$ cat src/rtl/step_dir_rx.sv
// step_dir_rx: step/direction receiver with glitch filters, signed position count,
// MCU snapshot, reference-switch homing capture and sticky error flags.
//
//   state | meaning
//   IDLE  | homing capture disarmed
//   ARMED | next filtered Ref falling edge captures and zeroes the position
//   DONE  | capture taken, RefDone high until RefClr
module step_dir_rx #(
   parameter int CNT_W     = 16,
   parameter int FILT_LEN  = 4,
   parameter int DIR_SETUP = 2
) (
   input  logic             Clk,
   input  logic             gRst,
   input  logic             StepIn,
   input  logic             DirIn,
   input  logic             Ref,
   input  logic             PosLock,
   input  logic             DirRev,
   input  logic             CntEn,
   input  logic             CntClr,
   input  logic             RefEn,
   input  logic             RefClr,
   input  logic             ErrClr,
   output logic [CNT_W-1:0] PosCnt,
   output logic [CNT_W-1:0] PosLatch,
   output logic [CNT_W-1:0] RefPos,
   output logic             RefDone,
   output logic             StepStb,
   output logic             SetupErr,
   output logic             OvfErr
);
   localparam int FCNT_W = $clog2(FILT_LEN + 1);
   localparam int AGE_W  = (DIR_SETUP < 1) ? 1 : $clog2(DIR_SETUP + 1);
   localparam int BLANK  = FILT_LEN + 2;
   localparam int BLK_W  = $clog2(BLANK + 1);
   localparam logic [CNT_W-1:0] POS_MAX = {1'b0, {(CNT_W-1){1'b1}}};
   localparam logic [CNT_W-1:0] POS_MIN = {1'b1, {(CNT_W-1){1'b0}}};

   typedef enum logic [1:0] {IDLE, ARMED, DONE} home_t;
   home_t state, state_nxt;

   // bit order in the line vectors: 0 step, 1 dir, 2 ref, 3 lock (lock is unfiltered)
   logic [3:0]        sync1, sync2;
   logic [2:0]        filt, filt_nxt, filt_prev;
   logic [FCNT_W-1:0] fcnt     [3];
   logic [FCNT_W-1:0] fcnt_nxt [3];
   logic              lock_prev;
   logic [BLK_W-1:0]  blank_cnt;
   logic [AGE_W-1:0]  dir_age;
   logic live, step_rise, ref_fall, lock_rise, capture;
   logic dropped, step_ok, step_up, step_cnt, setup_hit, ovf_hit;

   always_comb begin
      for (int i = 0; i < 3; i++) begin
         filt_nxt[i] = filt[i];
         fcnt_nxt[i] = '0;
         if (sync2[i] != filt[i]) begin
            if (fcnt[i] == FCNT_W'(FILT_LEN - 1))
               filt_nxt[i] = sync2[i];
            else
               fcnt_nxt[i] = fcnt[i] + FCNT_W'(1);
         end
      end
   end

   assign live      = (blank_cnt == '0);
   assign step_rise = live & filt[0] & ~filt_prev[0];
   assign ref_fall  = live & ~filt[2] & filt_prev[2];
   assign lock_rise = live & sync2[3] & ~lock_prev;

   always_comb begin
      state_nxt = state;
      capture   = 1'b0;
      case (state)
         IDLE:    if (RefEn) state_nxt = ARMED;
         ARMED: begin
            if (ref_fall) begin
               capture   = 1'b1;
               state_nxt = DONE;
            end else if (!RefEn) begin
               state_nxt = IDLE;
            end
         end
         DONE:    if (RefClr) state_nxt = RefEn ? ARMED : IDLE;
         default: state_nxt = IDLE;
      endcase
   end

   assign dropped   = CntClr | capture;
   assign step_ok   = step_rise & ~dropped;
   assign step_up   = filt[1] ^ DirRev;
   assign step_cnt  = step_ok & CntEn;
   assign setup_hit = step_ok & (dir_age < AGE_W'(DIR_SETUP));
   assign ovf_hit   = step_cnt & (step_up ? (PosCnt == POS_MAX) : (PosCnt == POS_MIN));
   assign RefDone   = (state == DONE);

   always_ff @(posedge Clk) begin
      if (gRst) begin
         sync1     <= '0;
         sync2     <= '0;
         filt      <= '0;
         filt_prev <= '0;
         for (int i = 0; i < 3; i++) fcnt[i] <= '0;
         lock_prev <= 1'b0;
         blank_cnt <= BLK_W'(BLANK);
         dir_age   <= '0;
         state     <= IDLE;
         StepStb   <= 1'b0;
         PosCnt    <= '0;
         PosLatch  <= '0;
         RefPos    <= '0;
         SetupErr  <= 1'b0;
         OvfErr    <= 1'b0;
      end else begin
         sync1 <= {PosLock, Ref, DirIn, StepIn};
         sync2 <= sync1;
         filt  <= filt_nxt;
         for (int i = 0; i < 3; i++) fcnt[i] <= fcnt_nxt[i];
         // while blanked, history follows the new value so start-up transitions never look like edges
         filt_prev <= live ? filt : filt_nxt;
         lock_prev <= live ? sync2[3] : sync1[3];
         if (!live) blank_cnt <= blank_cnt - BLK_W'(1);
         if (filt_nxt[1] != filt[1])
            dir_age <= '0;
         else if (dir_age < AGE_W'(DIR_SETUP))
            dir_age <= dir_age + AGE_W'(1);
         state   <= state_nxt;
         StepStb <= step_rise;
         if (dropped)
            PosCnt <= '0;
         else if (step_cnt)
            PosCnt <= step_up ? PosCnt + CNT_W'(1) : PosCnt - CNT_W'(1);
         if (capture)   RefPos   <= PosCnt;
         if (lock_rise) PosLatch <= PosCnt;
         SetupErr <= (SetupErr & ~ErrClr) | setup_hit;
         OvfErr   <= (OvfErr & ~ErrClr) | ovf_hit;
      end
   end
endmodule
$ cat config.mk
export PLATFORM = asap7
export DESIGN_NAME = step_dir_rx
export DESIGN_NICKNAME = d
export VERILOG_FILES = /design/src/rtl/step_dir_rx.sv
export SDC_FILE = /design/constraint.sdc
export NUM_CORES = 1
export LEC_CHECK = 0
export ABC_CLOCK_PERIOD_IN_PS = 1550
export BUFFER_PORTS_ARGS = -buffer_cell BUFx2_ASAP7_75t_R
export CELL_PAD_IN_SITES_DETAIL_PLACEMENT = 0
export CELL_PAD_IN_SITES_GLOBAL_PLACEMENT = 2
export CORE_AREA = 1 1 21.6 11.6
export CORNER = WC
export DETAILED_ROUTE_END_ITERATION = 8
export DIE_AREA = 0 0 22.6 12.6
export PLACE_DENSITY = 0.74
export RECOVER_POWER = 100
export SYNTH_ARGS = -nofsm -noshare
export SYNTH_HDL_FRONTEND = slang
export SYNTH_SLANG_ARGS = --single-unit
export TNS_END_PERCENT = 30
$ cat constraint.sdc
# times in ps, capacitances in fF
create_clock -name Clk -period 1550 [get_ports Clk]
set_input_delay 310 -clock Clk [delete_from_list [all_inputs] [get_ports Clk]]
set_output_delay 310 -clock Clk [all_outputs]
set_load 1 [all_outputs]
$ cat asap7_excerpts/config.mk
# From asap7/config.mk (excerpt)
# A value set with ?= is a default, which the design's own settings replace.
export DONT_USE_CELLS          = *x1p*_ASAP7* *xp*_ASAP7*
export DONT_USE_CELLS          += SDF* ICG*
export MIN_ROUTING_LAYER       ?= M2
export MIN_CLK_ROUTING_LAYER   ?= M4
export MAX_ROUTING_LAYER       ?= M7
$ cat asap7_excerpts/tech.lef
# From asap7/lef/asap7_tech_1x_201209.lef (excerpt)
LAYER M1
  TYPE ROUTING ;
  DIRECTION VERTICAL ;
  PITCH 0.036 ;
  WIDTH 0.018 ;
END M1
LAYER M2
  TYPE ROUTING ;
  DIRECTION HORIZONTAL ;
  WIDTH 0.018 ;
  PITCH 0.045 0.036 ;
END M2
LAYER M3
  TYPE ROUTING ;
  DIRECTION VERTICAL ;
  PITCH 0.036 ;
  WIDTH 0.018 ;
END M3
LAYER M4
  TYPE ROUTING ;
  DIRECTION HORIZONTAL ;
  PITCH 0.048 ;
  WIDTH 0.024 ;
END M4
LAYER M5
  TYPE ROUTING ;
  DIRECTION VERTICAL ;
  PITCH 0.048 ;
  WIDTH 0.024 ;
END M5
LAYER M6
  TYPE ROUTING ;
  DIRECTION HORIZONTAL ;
  PITCH 0.064 ;
  WIDTH 0.032 ;
END M6
LAYER M7
  TYPE ROUTING ;
  DIRECTION VERTICAL ;
  PITCH 0.064 ;
  WIDTH 0.032 ;
  TYPE ROUTING ;
  DIRECTION VERTICAL ;
END M7
# From asap7/lef/asap7sc7p5t_28_R_1x_220121a.lef (excerpt)
SITE asap7sc7p5t
  CLASS CORE ;
  SIZE 0.054 BY 0.270 ;
END asap7sc7p5t
$ cat asap7_excerpts/setRC.tcl
# From asap7/setRC.tcl (excerpt)
# Resistance in kohm and capacitance in fF, per um of wire. Final timing uses extracted values instead.
set_layer_rc -layer M2 -resistance 4.62311E-02 -capacitance 1.84542E-01
set_layer_rc -layer M3 -resistance 3.63251E-02 -capacitance 1.53955E-01
set_layer_rc -layer M4 -resistance 2.03083E-02 -capacitance 1.89434E-01
set_layer_rc -layer M5 -resistance 1.93005E-02 -capacitance 1.71593E-01
set_layer_rc -layer M6 -resistance 1.18619E-02 -capacitance 1.76146E-01
set_layer_rc -layer M7 -resistance 1.25311E-02 -capacitance 1.47030E-01
set_wire_rc -signal -resistance 3.23151E-02 -capacitance 1.73323E-01
set_wire_rc -clock -resistance 5.13971E-02 -capacitance 1.44549E-01
$ cat asap7_excerpts/cells.lib
/* An excerpt, not the whole library; the values are those that the flow read. It holds, for a
   selection of cell families, the type with the most total area after synthesis (run 1). It also
   covers part of the worst setup path after layout (run 1). Delay tables are given for some arcs of
   that path. Where several tables fit an arc's edges, the slowest sets its delay; tables that set
   no delay on this path are left out. Units and nominal conditions, the same in each file, are
   given once. Everything else is left out. */
/* asap7/lib/NLDM/asap7sc7p5t_INVBUF_RVT_SS_nldm_220122.lib.gz */
library (asap7sc7p5t_INVBUF_RVT_SS_nldm_211120) {
  delay_model : table_lookup;
  capacitive_load_unit (1,ff);
  leakage_power_unit : "1pW";
  time_unit : "1ps";
  voltage_unit : "1V";
  input_threshold_pct_fall : 50;
  input_threshold_pct_rise : 50;
  nom_temperature : 100;
  nom_voltage : 0.63;
  output_threshold_pct_fall : 50;
  output_threshold_pct_rise : 50;
  slew_lower_threshold_pct_fall : 10;
  slew_lower_threshold_pct_rise : 10;
  slew_upper_threshold_pct_fall : 90;
  slew_upper_threshold_pct_rise : 90;
  operating_conditions (PVT_0P63V_100C) {
    process : 1;
    temperature : 100;
    voltage : 0.63;
  }
  cell (BUFx2_ASAP7_75t_R) {
    area : 0.0729;
    leakage_power () {
      value : 1885.9;
    }
    pin (Y) {
      direction : output;
      function : "A";
    }
    pin (A) {
      direction : input;
      capacitance : 0.5065;
      rise_capacitance : 0.5065;
      fall_capacitance : 0.506375;
    }
  }
}
/* asap7/lib/NLDM/asap7sc7p5t_OA_RVT_SS_nldm_211120.lib.gz */
library (asap7sc7p5t_OA_RVT_SS_nldm_211120) {
  cell (OA211x2_ASAP7_75t_R) {
    area : 0.11664;
    leakage_power () {
      value : 2244.72;
    }
    pin (Y) {
      direction : output;
      function : "(A1 * B * C) + (A2 * B * C)";
    }
    pin (A1) {
      direction : input;
      capacitance : 0.452518;
      rise_capacitance : 0.450054;
      fall_capacitance : 0.452518;
    }
    pin (A2) {
      direction : input;
      capacitance : 0.481403;
      rise_capacitance : 0.481403;
      fall_capacitance : 0.480953;
    }
    pin (B) {
      direction : input;
      capacitance : 0.364942;
      rise_capacitance : 0.364942;
      fall_capacitance : 0.359935;
    }
    pin (C) {
      direction : input;
      capacitance : 0.375156;
      rise_capacitance : 0.375156;
      fall_capacitance : 0.368269;
    }
  }
}
/* asap7/lib/NLDM/asap7sc7p5t_SEQ_RVT_SS_nldm_220123.lib */
library (asap7sc7p5t_SEQ_RVT_SS_nldm_220123) {
  cell (DFFHQNx1_ASAP7_75t_R) {
    area : 0.2916;
    leakage_power () {
      value : 3148.24;
    }
    pin (QN) {
      direction : output;
      function : "IQN";
    }
    pin (CLK) {
      direction : input;
      capacitance : 0.446638;
      rise_capacitance : 0.446567;
      fall_capacitance : 0.446638;
    }
    pin (D) {
      direction : input;
      capacitance : 0.524726;
      rise_capacitance : 0.524726;
      fall_capacitance : 0.518657;
    }
    ff (IQN,IQNN) {
      clocked_on : "CLK";
      next_state : "!D";
    }
  }
}
/* asap7/lib/NLDM/asap7sc7p5t_SIMPLE_RVT_SS_nldm_211120.lib.gz */
library (asap7sc7p5t_SIMPLE_RVT_SS_nldm_211120) {
  lu_table_template (delay_template_7x7_x1) {
    variable_1 : input_net_transition;
    variable_2 : total_output_net_capacitance;
  }
  cell (FAx1_ASAP7_75t_R) {
    area : 0.20412;
    pin (CON) {
      direction : output;
      function : "(!A * !B) + (!A * !CI) + (!B * !CI)";
      timing () {
        related_pin : "CI";
        timing_sense : negative_unate;
        timing_type : combinational;
        when : "(!A * B)";
        cell_rise (delay_template_7x7_x1) {
          index_1 ("5, 10, 20, 40, 80, 160, 320");
          index_2 ("0.72, 1.44, 2.88, 5.76, 11.52, 23.04, 46.08");
          values ( \
            "27.9516, 37.3704, 55.892, 92.704, 166.124, 312.832, 606.115", \
            "29.31, 38.8267, 57.3897, 94.336, 167.778, 314.371, 607.774", \
            "32.0129, 41.5366, 60.1928, 97.097, 170.549, 317.345, 610.632", \
            "38.159, 47.5405, 66.3862, 103.154, 176.615, 323.43, 616.578", \
            "48.9991, 60.1423, 78.7871, 115.905, 189.378, 335.944, 628.896", \
            "62.8874, 77.562, 102.234, 142.413, 215.432, 362.049, 653.64", \
            "81.2644, 100.136, 133.055, 185.991, 268.186, 413.807, 706.208" \
          );
        }
      }
    }
    pin (SN) {
      direction : output;
      function : "(A * B * !CI) + (A * !B * CI) + (!A * B * CI) + (!A * !B * !CI)";
    }
    pin (A) {
      direction : input;
      capacitance : 1.68142;
      rise_capacitance : 1.68142;
      fall_capacitance : 1.67812;
    }
    pin (B) {
      direction : input;
      capacitance : 1.83977;
      rise_capacitance : 1.83875;
      fall_capacitance : 1.83977;
    }
    pin (CI) {
      direction : input;
      capacitance : 1.3961;
      rise_capacitance : 1.3915;
      fall_capacitance : 1.3961;
    }
  }
  cell (NAND2x1_ASAP7_75t_R) {
    area : 0.08748;
    leakage_power () {
      value : 1019.9;
    }
    pin (Y) {
      direction : output;
      function : "(!A) + (!B)";
    }
    pin (A) {
      direction : input;
      capacitance : 0.924899;
      rise_capacitance : 0.924899;
      fall_capacitance : 0.89242;
    }
    pin (B) {
      direction : input;
      capacitance : 0.924444;
      rise_capacitance : 0.924352;
      fall_capacitance : 0.924444;
    }
  }
  cell (OR5x1_ASAP7_75t_R) {
    area : 0.11664;
    pin (Y) {
      direction : output;
      function : "(A) + (B) + (C) + (D) + (E)";
      timing () {
        related_pin : "C";
        timing_sense : positive_unate;
        timing_type : combinational;
        cell_fall (delay_template_7x7_x1) {
          index_1 ("5, 10, 20, 40, 80, 160, 320");
          index_2 ("0.72, 1.44, 2.88, 5.76, 11.52, 23.04, 46.08");
          values ( \
            "67.2311, 74.3255, 85.5181, 103.583, 134.48, 191.606, 303.324", \
            "68.2751, 75.3588, 86.5638, 104.606, 135.54, 192.641, 304.344", \
            "70.1291, 77.1945, 88.3659, 106.487, 137.389, 194.478, 306.2", \
            "73.5133, 80.5999, 91.7795, 109.844, 140.758, 197.896, 309.604", \
            "80.0134, 87.1486, 98.3086, 116.329, 147.309, 204.452, 316.158", \
            "89.2119, 96.6654, 108.36, 126.848, 158.507, 215.865, 327.598", \
            "103.04, 110.902, 123.088, 142.452, 174.522, 232.659, 344.902" \
          );
        }
      }
    }
    pin (A) {
      direction : input;
      capacitance : 0.483058;
      rise_capacitance : 0.483058;
      fall_capacitance : 0.480976;
    }
    pin (B) {
      direction : input;
      capacitance : 0.434739;
      rise_capacitance : 0.428503;
      fall_capacitance : 0.434739;
    }
    pin (C) {
      direction : input;
      capacitance : 0.433194;
      rise_capacitance : 0.425076;
      fall_capacitance : 0.433194;
    }
    pin (D) {
      direction : input;
      capacitance : 0.434474;
      rise_capacitance : 0.424912;
      fall_capacitance : 0.434474;
    }
    pin (E) {
      direction : input;
      capacitance : 0.47167;
      rise_capacitance : 0.461119;
      fall_capacitance : 0.47167;
    }
  }
  cell (XOR2x2_ASAP7_75t_R) {
    area : 0.16038;
    pin (Y) {
      direction : output;
      function : "(A * !B) + (!A * B)";
      timing () {
        related_pin : "B";
        timing_sense : negative_unate;
        timing_type : combinational;
        when : "A";
        cell_rise (delay_template_7x7_x1) {
          index_1 ("5, 10, 20, 40, 80, 160, 320");
          index_2 ("1.44, 2.88, 5.76, 11.52, 23.04, 46.08, 92.16");
          values ( \
            "48.0497, 54.0224, 64.3337, 83.3886, 120.534, 194.388, 341.919", \
            "49.7618, 55.7399, 66.0487, 85.1053, 122.241, 196.098, 343.629", \
            "53.2917, 59.2748, 69.5745, 88.6406, 125.774, 199.636, 347.158", \
            "59.9333, 65.8999, 76.2168, 95.2754, 132.416, 206.286, 353.81", \
            "69.838, 75.7896, 86.1243, 105.15, 142.285, 216.159, 363.678", \
            "83.8464, 89.8655, 100.182, 119.226, 156.364, 230.307, 377.755", \
            "102.934, 108.948, 119.326, 138.453, 175.631, 249.431, 397.015" \
          );
        }
      }
    }
    pin (A) {
      direction : input;
      capacitance : 0.847255;
      rise_capacitance : 0.783507;
      fall_capacitance : 0.847255;
    }
    pin (B) {
      direction : input;
      capacitance : 0.901156;
      rise_capacitance : 0.901156;
      fall_capacitance : 0.893152;
    }
  }
}
=== Cells and area after synthesis (run 1), for the excerpt's cell types ===
{| class="wikitable"
|+ Instances and area
! library cell !! number !! area of all instances (µm²)
|-
| DFFHQNx1 || 81 || 23.620
|-
| OA211x2 || 40 || 4.666
|-
| BUFx2 || 63 || 4.593
|-
| NAND2x1 || 42 || 3.674
|-
| XOR2x2 || 8 || 1.283
|-
| OR5x1 || 8 || 0.933
|-
| FAx1 || 1 || 0.204
|-
| types not in the excerpt (34) || 266 || 23.940
|-
| all cells || 509 || 62.913
|}

=== Cell delays on the worst setup path of the routed design (run 1) ===
With extracted wires. A load is pins plus wire; the timer also models wire resistance, so a delay can differ from the table's value at that load.

* Path type: input port to flip-flop
* Arrival at the input port: 310.0 ps

{| class="wikitable"
|+ Arc by arc
! library cell !! arc !! transitions !! wire delay to the input (ps) !! input transition (ps) !! load capacitance (fF) !! cell delay (ps)
|-
| BUFx2 || A to Y || fall to fall || 0.1 || 0.2 || 1.58 || 26.5
|-
| XOR2x2 || B to Y || fall to rise || 0.3 || 15.8 || 19.95 || 110.8
|-
| INVx1 || A to Y || rise to fall || 6.0 || 159.7 || 19.98 || 158.6
|-
| FAx1 || CI to CON || fall to rise || 2.8 || 231.2 || 3.10 || 119.4
|-
| INVx1 || A to Y || rise to fall || 0.3 || 161.9 || 1.80 || 48.1
|-
| OR5x1 || C to Y || fall to fall || 0.1 || 54.6 || 1.96 || 87.0
|-
| NAND3x1 || A to Y || fall to rise || 0.2 || 44.0 || 2.50 || 39.8
|-
| XNOR2x2 || B to Y || rise to fall || 0.2 || 55.4 || 1.50 || 64.6
|-
| OAI21x1 || A2 to Y || fall to rise || 0.1 || 21.5 || 0.57 || 18.3
|-
| AND3x1 || C to Y || rise to rise || 0.0 || 40.0 || 0.59 || 40.2
|}

* Arrival: 1033.2 ps
* Data required time: 1623.0 ps
* Setup slack: 589.8 ps

==> results.json, run 1 <==
{
  "fin_crit_sh_pct": 61.9,
  "wl_um": 1330,
  "power_mw": 0.0916,
  "grt_max_degree": 49,
  "mostFrequentLayoutCells": "81 x DFFHQNx1, 72 x INVx1, 67 x BUFx2, 42 x NAND2x1, 40 x OA211x2",
  "cpLargestDelayFamily": "buffers and inverters",
  "drtAntennaViolNets": 0,
  "min_path_cells": 1,
  "antenna_cells": 0,
  "m3_wirelength_um": 601,
  "grt_overflow": 0,
  "num_io_pins": 64,
  "fin_cells": 599,
  "use_m2_pct": 13.7,
  "post-route-min-period_ps": 960,
  "worstHoldEndpoint": "sync2[0]",
  "p_leak_nw": 908,
  "dpl_cell_area_um2": 64.8,
  "dp_cells": 583,
  "regToRegSetupSlack_ps": 725,
  "dr.pass1.iters": 4,
  "final_common_cell": "DFFHQNx1",
  "cpPeakStageDelay_ps": 159,
  "hp-class": "reg2reg",
  "yosys_warnings": 2,
  "clock_skew_ps": 7.98,
  "detail_route.vias_per_cell": 7.07,
  "fin_ws_ps": 590,
  "fp.coreArea_um2": 211,
  "crit_arrival_ps": 1033,
  "drive_gt1_share_pct": 35.2,
  "crit_start": "DirRev",
  "utilization_pct": 31.7,
  "synth-main-ff-cell": "DFFHQNx1",
  "start_util_pct": 29.8,
  "cp-start-kind": "input port",
  "setup_tns_ps": 0,
  "die_h_um": 12.6,
  "drc": 0,
  "clock_path_buffers": 2,
  "grtUsageTotal_pct": 5.63,
  "cp_data_required_time_ps": 1623,
  "reg2regPathDepth": 9,
  "numCtsBuffers": 9,
  "fin_nets": 531,
  "area_growth_pct": 6.42,
  "cap_viol_max_count": 0,
  "syn_inst": 509,
  "power_density_nw_per_um2": 1370,
  "vias": 4236,
  "post_cts_resized": 0,
  "crit_top_cell": "INVx1",
  "cp_num_buf_inv": 3,
  "worstReg2RegStart": "filt[1]",
  "grt_pass1_vias": 3896,
  "postSynthAreaPerCell_um2": 0.124,
  "end_kind": "flip-flop",
  "cts_root_buffer": "BUFx4",
  "syn_area_um2": 62.9,
  "cts.sinks": 81,
  "grt.m3_usage_pct": 10.1,
  "wl_per_cell_um": 2.23,
  "drv_slew": 0,
  "hold_violations": 0,
  "fin_area_um2": 67.0,
  "top_usage_layer": "M2",
  "path_class": "in2reg",
  "cts_max_level": 3,
  "clk_latency_ps": 97,
  "slowest_stage": "INVx1",
  "rr_endpoint": "PosCnt[6]",
  "post-cts-setup-buffer-count": 0,
  "wl_m2_um": 613,
  "fmax_mhz": 1040,
  "outcome": "complete, no violations",
  "wl_m4_um": 74,
  "port_buffers": 63,
  "whs_ps": 64.3,
  "ys_ff_latch": 81,
  "async_reset_ff_share_pct": 0,
  "worst_pin_slew_ps": 310,
  "gp_congestion": 0.550,
  "critPathMaxFanout": 28,
  "hpwl_um": 933,
  "use_m4_pct": 2.02,
  "die_x_um": 22.6,
  "setup_viol": 0,
  "cts_tree": "built",
  "rsz0062_at_grt": "false",
  "initialDrtViolationCount": 116,
  "cts_hold_buf": 0,
  "dieArea_um2": 285,
  "path_cells": "BUFx2 -> XOR2x2 -> INVx1 -> FAx1 -> INVx1 -> OR5x1 -> NAND3x1 -> XNOR2x2 -> OAI21x1 -> AND3x1",
  "syn-num-nets": 522,
  "max-vdd-ir-drop_uv": 593,
  "maxSlewHeadroom_pct": 3.21,
  "yosysUniqueCellTypes": 41,
  "min-delay-start": "sync1[0]",
  "core.rowCount": 38,
  "grt_pass1_wl_um": 2040,
  "post-place-ws_ps": 595,
  "clkTransAtPathRegs_ps": 44,
  "synth_seq_area_share_pct": 37.5
}
## area by class of cell
type | instances | area (µm²)
clock inverters | 5 | 0.744
clock buffers | 11 | 1.47
well taps | 76 | 2.22
inverters | 72 | 3.15
multi-input cells | 287 | 30.9
repair buffers | 67 | 4.88
flip-flops and latches | 81 | 23.6
fillers | 982 | 144
## registers in the layout (all words and copies together), names as in the netlist
name,flops
filt_prev,2
fcnt,9
filt,3
PosLatch,16
StepStb,1
PosCnt,16
lock_prev,1
OvfErr,1
state,2
dir_age,2
blank_cnt,3
sync2,4
SetupErr,1
sync1,4
RefPos,16
## cells by family (layout without fill, tap and decap cells)
logic type,Yosys count,count (layout),share of synthesized area (%)
AOI/OAI and AO/OA,103,103,19.2
buffers and inverters,141,155,13.3
DFF,81,81,37.5
adders and majority gates,1,1,0.324
xor gates and xnor gates,14,14,3.57
and+or+nand+nor,169,169,26.1
## routing by layer
| metal | vias up | share of wire [%] |
|---|---|---|
| M7 | - | 0 |
| M6 | 0 | 0 |
| M5 | 0 | 3.2 |
| M4 | 59 | 5.6 |
| M3 | 182 | 45 |
| M2 | 2286 | 46 |
| M1 | 1709 | - |
## report_power, final
part / total (mW) / internal [mW] / switching (mW)
Sequential: 0.0503 / 0.0494 / 0.000744
Clock: 0.0353 / 0.0160 / 0.0193
Combinational: 0.00599 / 0.00249 / 0.00284
## synth_stat cells, types with 2 or more instances
cell type / instances / area (µm²)
DFFHQNx1: 81 / 23.6
INVx1: 71 / 3.11
BUFx2: 63 / 4.59
NAND2x1: 42 / 3.67
OA211x2: 40 / 4.67
AND3x1: 22 / 1.92
AND2x2: 19 / 1.66
AO21x1: 18 / 1.57
NOR2x1: 17 / 1.49
OR3x1: 16 / 1.40
OA21x2: 15 / 1.53
OR4x1: 14 / 1.43
AND4x1: 9 / 0.919
OR5x1: 8 / 0.933
XOR2x2: 8 / 1.28
OAI21x1: 7 / 0.816
AND5x1: 6 / 0.700
XNOR2x2: 6 / 0.962
AOI21x1: 5 / 0.583
NAND3x1: 5 / 0.802
BUFx3: 4 / 0.350
OR2x2: 4 / 0.350
AO221x1: 3 / 0.437
AOI22x1: 3 / 0.437
NOR3x1: 3 / 0.481
AND3x2: 2 / 0.204
AO22x2: 2 / 0.292
AO31x2: 2 / 0.467
AOI211x1: 2 / 0.350
## worst register-to-register path, stage by stage (launching register included)
cell	delay, ps
DFFHQNx1	99
XOR2x2	121
INVx1	165
FAx1	122
INVx1	48
OR5x1	87
NAND3x1	40
XNOR2x2	65
OAI21x1	18
AND3x1	40
## worst max path at each step
stage / to / slack [ps] / cells past startpoint
floorplan: PosCnt[6] / 719 / 11
global placement: PosCnt[6] / 604 / 10
detailed placement: PosCnt[6] / 595 / 10
CTS: PosCnt[6] / 700 / 10
global route: PosCnt[6] / 569 / 10
finish: PosCnt[6] / 590 / 10
Power figures use the tool's default switching activity.
==> run 2: changes to the inputs <==
Settings changed: ABC_CLOCK_PERIOD_IN_PS 1550 to 824, PLACE_DENSITY 0.74 to 0.77.
Clock period 1550 ps to 824 ps, I/O delays scaled along.
==> run 2 against run 1 <==
Global-route usage up 0.070 points. Non-clock buffer count increased by 1. Critical endpoint is now PosCnt[14]. First-iteration DRC count fell by 23%. Die area did not move. Critical path depth fell by 1.
==> results.json, run 2 (synthesized netlist as in run 1, its figures left out) <==
{
  "power_density_nw_per_um2": 2680,
  "core.rowCount": 38,
  "post-cts-setup-buffer-count": 0,
  "start_util_pct": 29.8,
  "critPathMaxFanout": 24,
  "regToRegSetupSlack_ps": 127,
  "wl_m4_um": 72,
  "rsz0062_at_grt": "false",
  "cts_root_buffer": "BUFx4",
  "cts_max_level": 3,
  "die_x_um": 22.6,
  "hp-class": "reg2reg",
  "slowest_stage": "INVx1",
  "fp.coreArea_um2": 211,
  "drv_slew": 0,
  "p_leak_nw": 917,
  "crit_top_cell": "INVx1",
  "dr.pass1.iters": 4,
  "mostFrequentLayoutCells": "81 x DFFHQNx1, 72 x INVx1, 68 x BUFx2, 42 x NAND2x1, 40 x OA211x2",
  "setup_viol": 0,
  "vias": 4299,
  "path_cells": "XOR2x2 -> INVx1 -> FAx1 -> INVx1 -> OR5x1 -> AND5x1 -> AO31x2 -> AND3x1 -> OA21x2",
  "clk_latency_ps": 97,
  "crit_arrival_ps": 773,
  "dieArea_um2": 285,
  "final_common_cell": "DFFHQNx1",
  "grt_pass1_wl_um": 2060,
  "grt_overflow": 0,
  "cap_viol_max_count": 0,
  "min-delay-start": "sync1[0]",
  "cts_hold_buf": 0,
  "cpLargestDelayFamily": "buffers and inverters",
  "drc": 0,
  "port_buffers": 63,
  "worstReg2RegStart": "filt[1]",
  "cp_num_buf_inv": 2,
  "post_cts_resized": 0,
  "drtAntennaViolNets": 0,
  "cp-start-kind": "flip-flop",
  "grt_pass1_vias": 4008,
  "wl_per_cell_um": 2.21,
  "dpl_cell_area_um2": 64.9,
  "cts_tree": "built",
  "clock_skew_ps": 7.57,
  "cts.sinks": 81,
  "grtUsageTotal_pct": 5.71,
  "grt_max_degree": 53,
  "wl_m2_um": 596,
  "die_h_um": 12.6,
  "fin_area_um2": 67.4,
  "post-route-min-period_ps": 697,
  "worstHoldEndpoint": "sync2[0]",
  "fin_nets": 532,
  "rr_endpoint": "PosCnt[14]",
  "drive_gt1_share_pct": 35.3,
  "maxSlewHeadroom_pct": 6.10,
  "cp_data_required_time_ps": 900,
  "reg2regPathDepth": 9,
  "hpwl_um": 923,
  "setup_tns_ps": 0,
  "fmax_mhz": 1430,
  "min_path_cells": 1,
  "worst_pin_slew_ps": 300,
  "end_kind": "flip-flop",
  "max-vdd-ir-drop_uv": 1040,
  "hold_violations": 0,
  "antenna_cells": 0,
  "largestRegisters": "PosCnt x16, PosLatch x16, RefPos x16",
  "numCtsBuffers": 9,
  "wl_um": 1330,
  "area_growth_pct": 7.11,
  "clock_path_buffers": 2,
  "num_io_pins": 64,
  "detail_route.vias_per_cell": 7.17,
  "gp_congestion": 0.540,
  "fill_cells": 1019,
  "fin_crit_sh_pct": 84.6,
  "cpPeakStageDelay_ps": 134,
  "m3_wirelength_um": 622,
  "clkTransAtPathRegs_ps": 44,
  "outcome": "complete, no violations",
  "path_class": "reg2reg",
  "initialDrtViolationCount": 89
}
## run 2: area by class of cell
| cell class | count | area [µm²] | area share [%] |
|---|---|---|---|
| Clock buffer | 12 | 1.91 | 2.83 |
| Sequential cell | 81 | 23.6 | 35.0 |
| Inverter | 72 | 3.15 | 4.67 |
| Tap cell | 76 | 2.22 | 3.29 |
| Clock inverter | 4 | 0.831 | 1.23 |
| Timing Repair Buffer | 68 | 4.96 | 7.36 |
| Multi-Input combinational cell | 287 | 30.7 | 45.6 |
## run 2: power breakdown
group          leakage (nW)  internal (mW)  switching [mW]  total [mW]
logic                   665        0.00474         0.00532      0.0107
clock network          43.5         0.0388          0.0368      0.0756
registers               209         0.0928         0.00140      0.0944
total                   917          0.136          0.0435       0.181
## run 2: worst register-to-register path: stages (launching register included)
cell      delay, ps
DFFHQNx1        101
XOR2x2           54
INVx1           134
FAx1            116
INVx1            47
OR5x1            53
AND5x1           64
AO31x2           42
AND3x1           37
OA21x2           32
## run 2: how the worst max path moves through the flow
stage / to / slack, ps / depth (start not counted) / startpoint
5_1_grt: PosCnt[14] / 98 / 9 / filt[1]
2_1_floorplan: PosCnt[6] / 138 / 11 / DirRev
6_report: PosCnt[14] / 127 / 9 / filt[1]
3_3_place_gp: PosCnt[6] / 147 / 10 / DirRev
3_5_place_dp: PosCnt[6] / 137 / 10 / DirRev
4_1_cts: PosCnt[11] / 221 / 6 / blank_cnt[0]
## run 2: metrics by stage
step	util [%]	setup WS, ps	total power [mW]	hold WS [ps]	cells
5_1_grt	31.9	98.1	0.186	72.6	600
3_3_place_gp	30.7	147	0.109	67.8	584
3_5_place_dp	30.7	137	0.109	69.2	584
6_report	31.9	127	0.181	68.8	600
2_1_floorplan	-	138	0.108	66.7	509
4_1_cts	32.0	221	0.182	69.7	600
## run 2: metal layers
layer  up-vias  share of wire, %  GRT usage [%]
M3         188                47           10.8
M1        1711                 -              -
M4          59               5.4           2.12
M5           0               2.5           1.32
M2        2341                45           13.6
M7           -                 0              0
M6           0                 0              0
==> run 3: changes to the inputs <==
Settings changed: ABC_AREA from default to 1, ABC_CLOCK_PERIOD_IN_PS 824 to 623, CORE_AREA 1 1 21.6 11.6 to 1 1 22.3 11.9, DIE_AREA 0 0 22.6 12.6 to 0 0 23.3 12.9.
Clock period 824 ps to 623 ps, I/O delays scaled along.
==> run 3 against run 2 <==
Non-clock buffer count rose by 5. Fmax rose by 26%. Clock skew fell by 1.1 ps. Clock power rose by 20%. Critical path type unchanged. The flow now finishes with violations (slew limit). Final cell count rose by 11%. Core utilization fell by 0.55 points. Synthesized area rose by 6.7%. Final area rose by 6.7%. Sequential power rose by 32%.
==> results.json, run 3 <==
{
  "wl_m2_um": 760,
  "yosysMostFrequentCell": "INVx1",
  "synthDominantCellAreaShare_pct": 35.2,
  "worstReg2RegStart": "blank_cnt[2]",
  "post-route-min-period_ps": 552,
  "min_path_cells": 2,
  "wl_m4_um": 140,
  "ys_ff_latch": 81,
  "hp-class": "in2reg",
  "gp_congestion": 0.594,
  "antenna_cells": 0,
  "area.sequential_um2": 23.6,
  "fin_crit_sh_pct": 88.6,
  "port_buffers": 63,
  "reg2regPathDepth": 6,
  "violations": "slew limit",
  "grtUsageTotal_pct": 6.10,
  "post_cts_resized": 0,
  "critPathMaxFanout": 16,
  "maxSlewHeadroom_pct": -37.3,
  "yosysUniqueCellTypes": 29,
  "mostFrequentLayoutCells": "100 x INVx1, 81 x DFFHQNx1, 74 x BUFx2, 62 x NAND2x1, 41 x AOI21x1",
  "fp.coreArea_um2": 229,
  "hold_violations": 0,
  "setup_tns_ps": 0,
  "clk_latency_ps": 96,
  "clkTransAtPathRegs_ps": 38,
  "drtAntennaViolNets": 0,
  "max-vdd-ir-drop_uv": 1060,
  "largestRegisters": "PosCnt x16, PosLatch x16, RefPos x16",
  "drv_slew": 46,
  "fill_cells": 1039,
  "grt_pass1_wl_um": 2200,
  "initialDrtViolationCount": 131,
  "m3_wirelength_um": 548,
  "start_util_pct": 29.3,
  "rr_endpoint": "PosCnt[6]",
  "fmax_mhz": 1810,
  "post-cts-setup-buffer-count": 0,
  "worstHoldEndpoint": "sync1[3]",
  "numCtsBuffers": 9,
  "worst_pin_slew_ps": 439,
  "clock_path_buffers": 2,
  "syn-num-nets": 573,
  "vias": 4521,
  "dr.pass1.iters": 4,
  "wl_per_cell_um": 2.24,
  "utilization_pct": 31.4,
  "wl_um": 1490,
  "final_common_cell": "INVx1",
  "fin_nets": 593,
  "cts_hold_buf": 0,
  "dpl_cell_area_um2": 69.9,
  "grt_max_degree": 46,
  "regToRegSetupSlack_ps": 71,
  "async_reset_ff_share_pct": 0,
  "detail_route.vias_per_cell": 6.80,
  "rsz0062_at_grt": "false",
  "die_x_um": 23.3,
  "cts.sinks": 81,
  "drc": 0,
  "grt_pass1_vias": 3975,
  "drive_gt1_share_pct": 31.8,
  "num_io_pins": 64,
  "core.rowCount": 40,
  "end_kind": "flip-flop",
  "synth_seq_area_share_pct": 35.2,
  "path_class": "reg2reg",
  "cts_tree": "built",
  "cts_root_buffer": "BUFx4",
  "die_h_um": 12.9,
  "outcome": "finished with violations",
  "postSynthAreaPerCell_um2": 0.120,
  "cap_viol_max_count": 0,
  "multiInputGateArea_um2": 34.1,
  "routed.top_layer": "M5",
  "cts_max_level": 3,
  "area_growth_pct": 7.10,
  "fin_area_um2": 71.9,
  "syn_inst": 560,
  "synth_common_cells": "99 x INVx1, 81 x DFFHQNx1, 62 x NAND2x1",
  "cp-start-kind": "flip-flop",
  "min-delay-start": "PosLock",
  "post-synth-top-area-cell": "DFFHQNx1",
  "power_mw": 0.236,
  "power_density_nw_per_um2": 3290,
  "crit_arrival_ps": 628,
  "yosys_warnings": 2,
  "hpwl_um": 1170,
  "synth-main-ff-cell": "DFFHQNx1",
  "grt_overflow": 0,
  "cp_data_required_time_ps": 699,
  "syn_area_um2": 67.1,
  "synth_area_leaders": "DFFHQNx1 35%, XOR2x2 8.1%, NAND2x1 8.1%",
  "p_leak_nw": 936,
  "dieArea_um2": 301,
  "clock_skew_ps": 6.44,
  "setup_viol": 0
}
run 3: cell count changes in the layout (fill, tap and decap cells not counted), sizes merged, moves of 12 or more:
cell	previous run	this run
NOR2	17	37
INV	74	102
NAND2	42	64
AND3	24	10
OR4	14	1
XOR2	8	35
OAI21	7	33
AOI21	5	41
OR3	16	4
run 3: cell type report:
cell class	instances	area share (%)
Multi-Input combinational cell	315	47.4
Sequential cell	81	32.8
Timing Repair Buffer	73	7.50
Inverter	100	6.08
Tap cell	80	3.24
Clock buffer	14	2.66
Clock inverter	2	0.243
run 3: through the flow:
stage / setup slack (ps) / hold slack, ps / instances
finish: 71.1 / 54.5 / 665
global route: 46.6 / 45.0 / 665
CTS: 107 / 49.2 / 665
detailed placement: 64.5 / 67.5 / 649
global placement: 68.3 / 67.9 / 649
floorplan: 101 / 66.7 / 560
run 3: power by group:
group	internal, mW	total (mW)	switching [mW]
clock network	0.0472	0.0907	0.0435
logic	0.00870	0.0205	0.0111
registers	0.123	0.125	0.00175
total	0.179	0.236	0.0564
run 3: how the worst max path moves through the flow:
stage	start	endpoint	slack (ps)
after CTS	filt[1]	PosCnt[12]	107
after global routing	blank_cnt[2]	PosCnt[13]	47
after detailed placement	DirRev	PosCnt[12]	65
after global placement	DirRev	PosCnt[12]	68
after floorplan	DirRev	PosCnt[12]	101
final	blank_cnt[2]	PosCnt[6]	71
run 3: kinds of logic (layout without fill, tap and decap cells):
kind of cell / after synthesis / after routing / share of synthesized area [%]
buf+inv: 164 / 189 / 14.0
fa+ha+maj: 1 / 1 / 0.304
flops: 81 / 81 / 35.2
xor+xnor: 35 / 35 / 8.38
simple gates: 134 / 134 / 18.3
compound gates: 145 / 145 / 23.8
run 3: layer usage:
| metal | global-route usage (%) | vias up |
|---|---|---|
| M1 | - | 1755 |
| M2 | 17.0 | 2471 |
| M3 | 9.08 | 250 |
| M4 | 2.63 | 45 |
| M5 | 1.57 | 0 |
| M6 | 0 | 0 |
| M7 | 0 | - |
run 3: worst max-delay path, stage by stage, from the launching register on:
cell,delay [ps]
DFFHQNx1,103
AND3x1,67
AND3x1,66
AO21x1,53
NOR3x1,30
INVx1,132
OA21x2,78
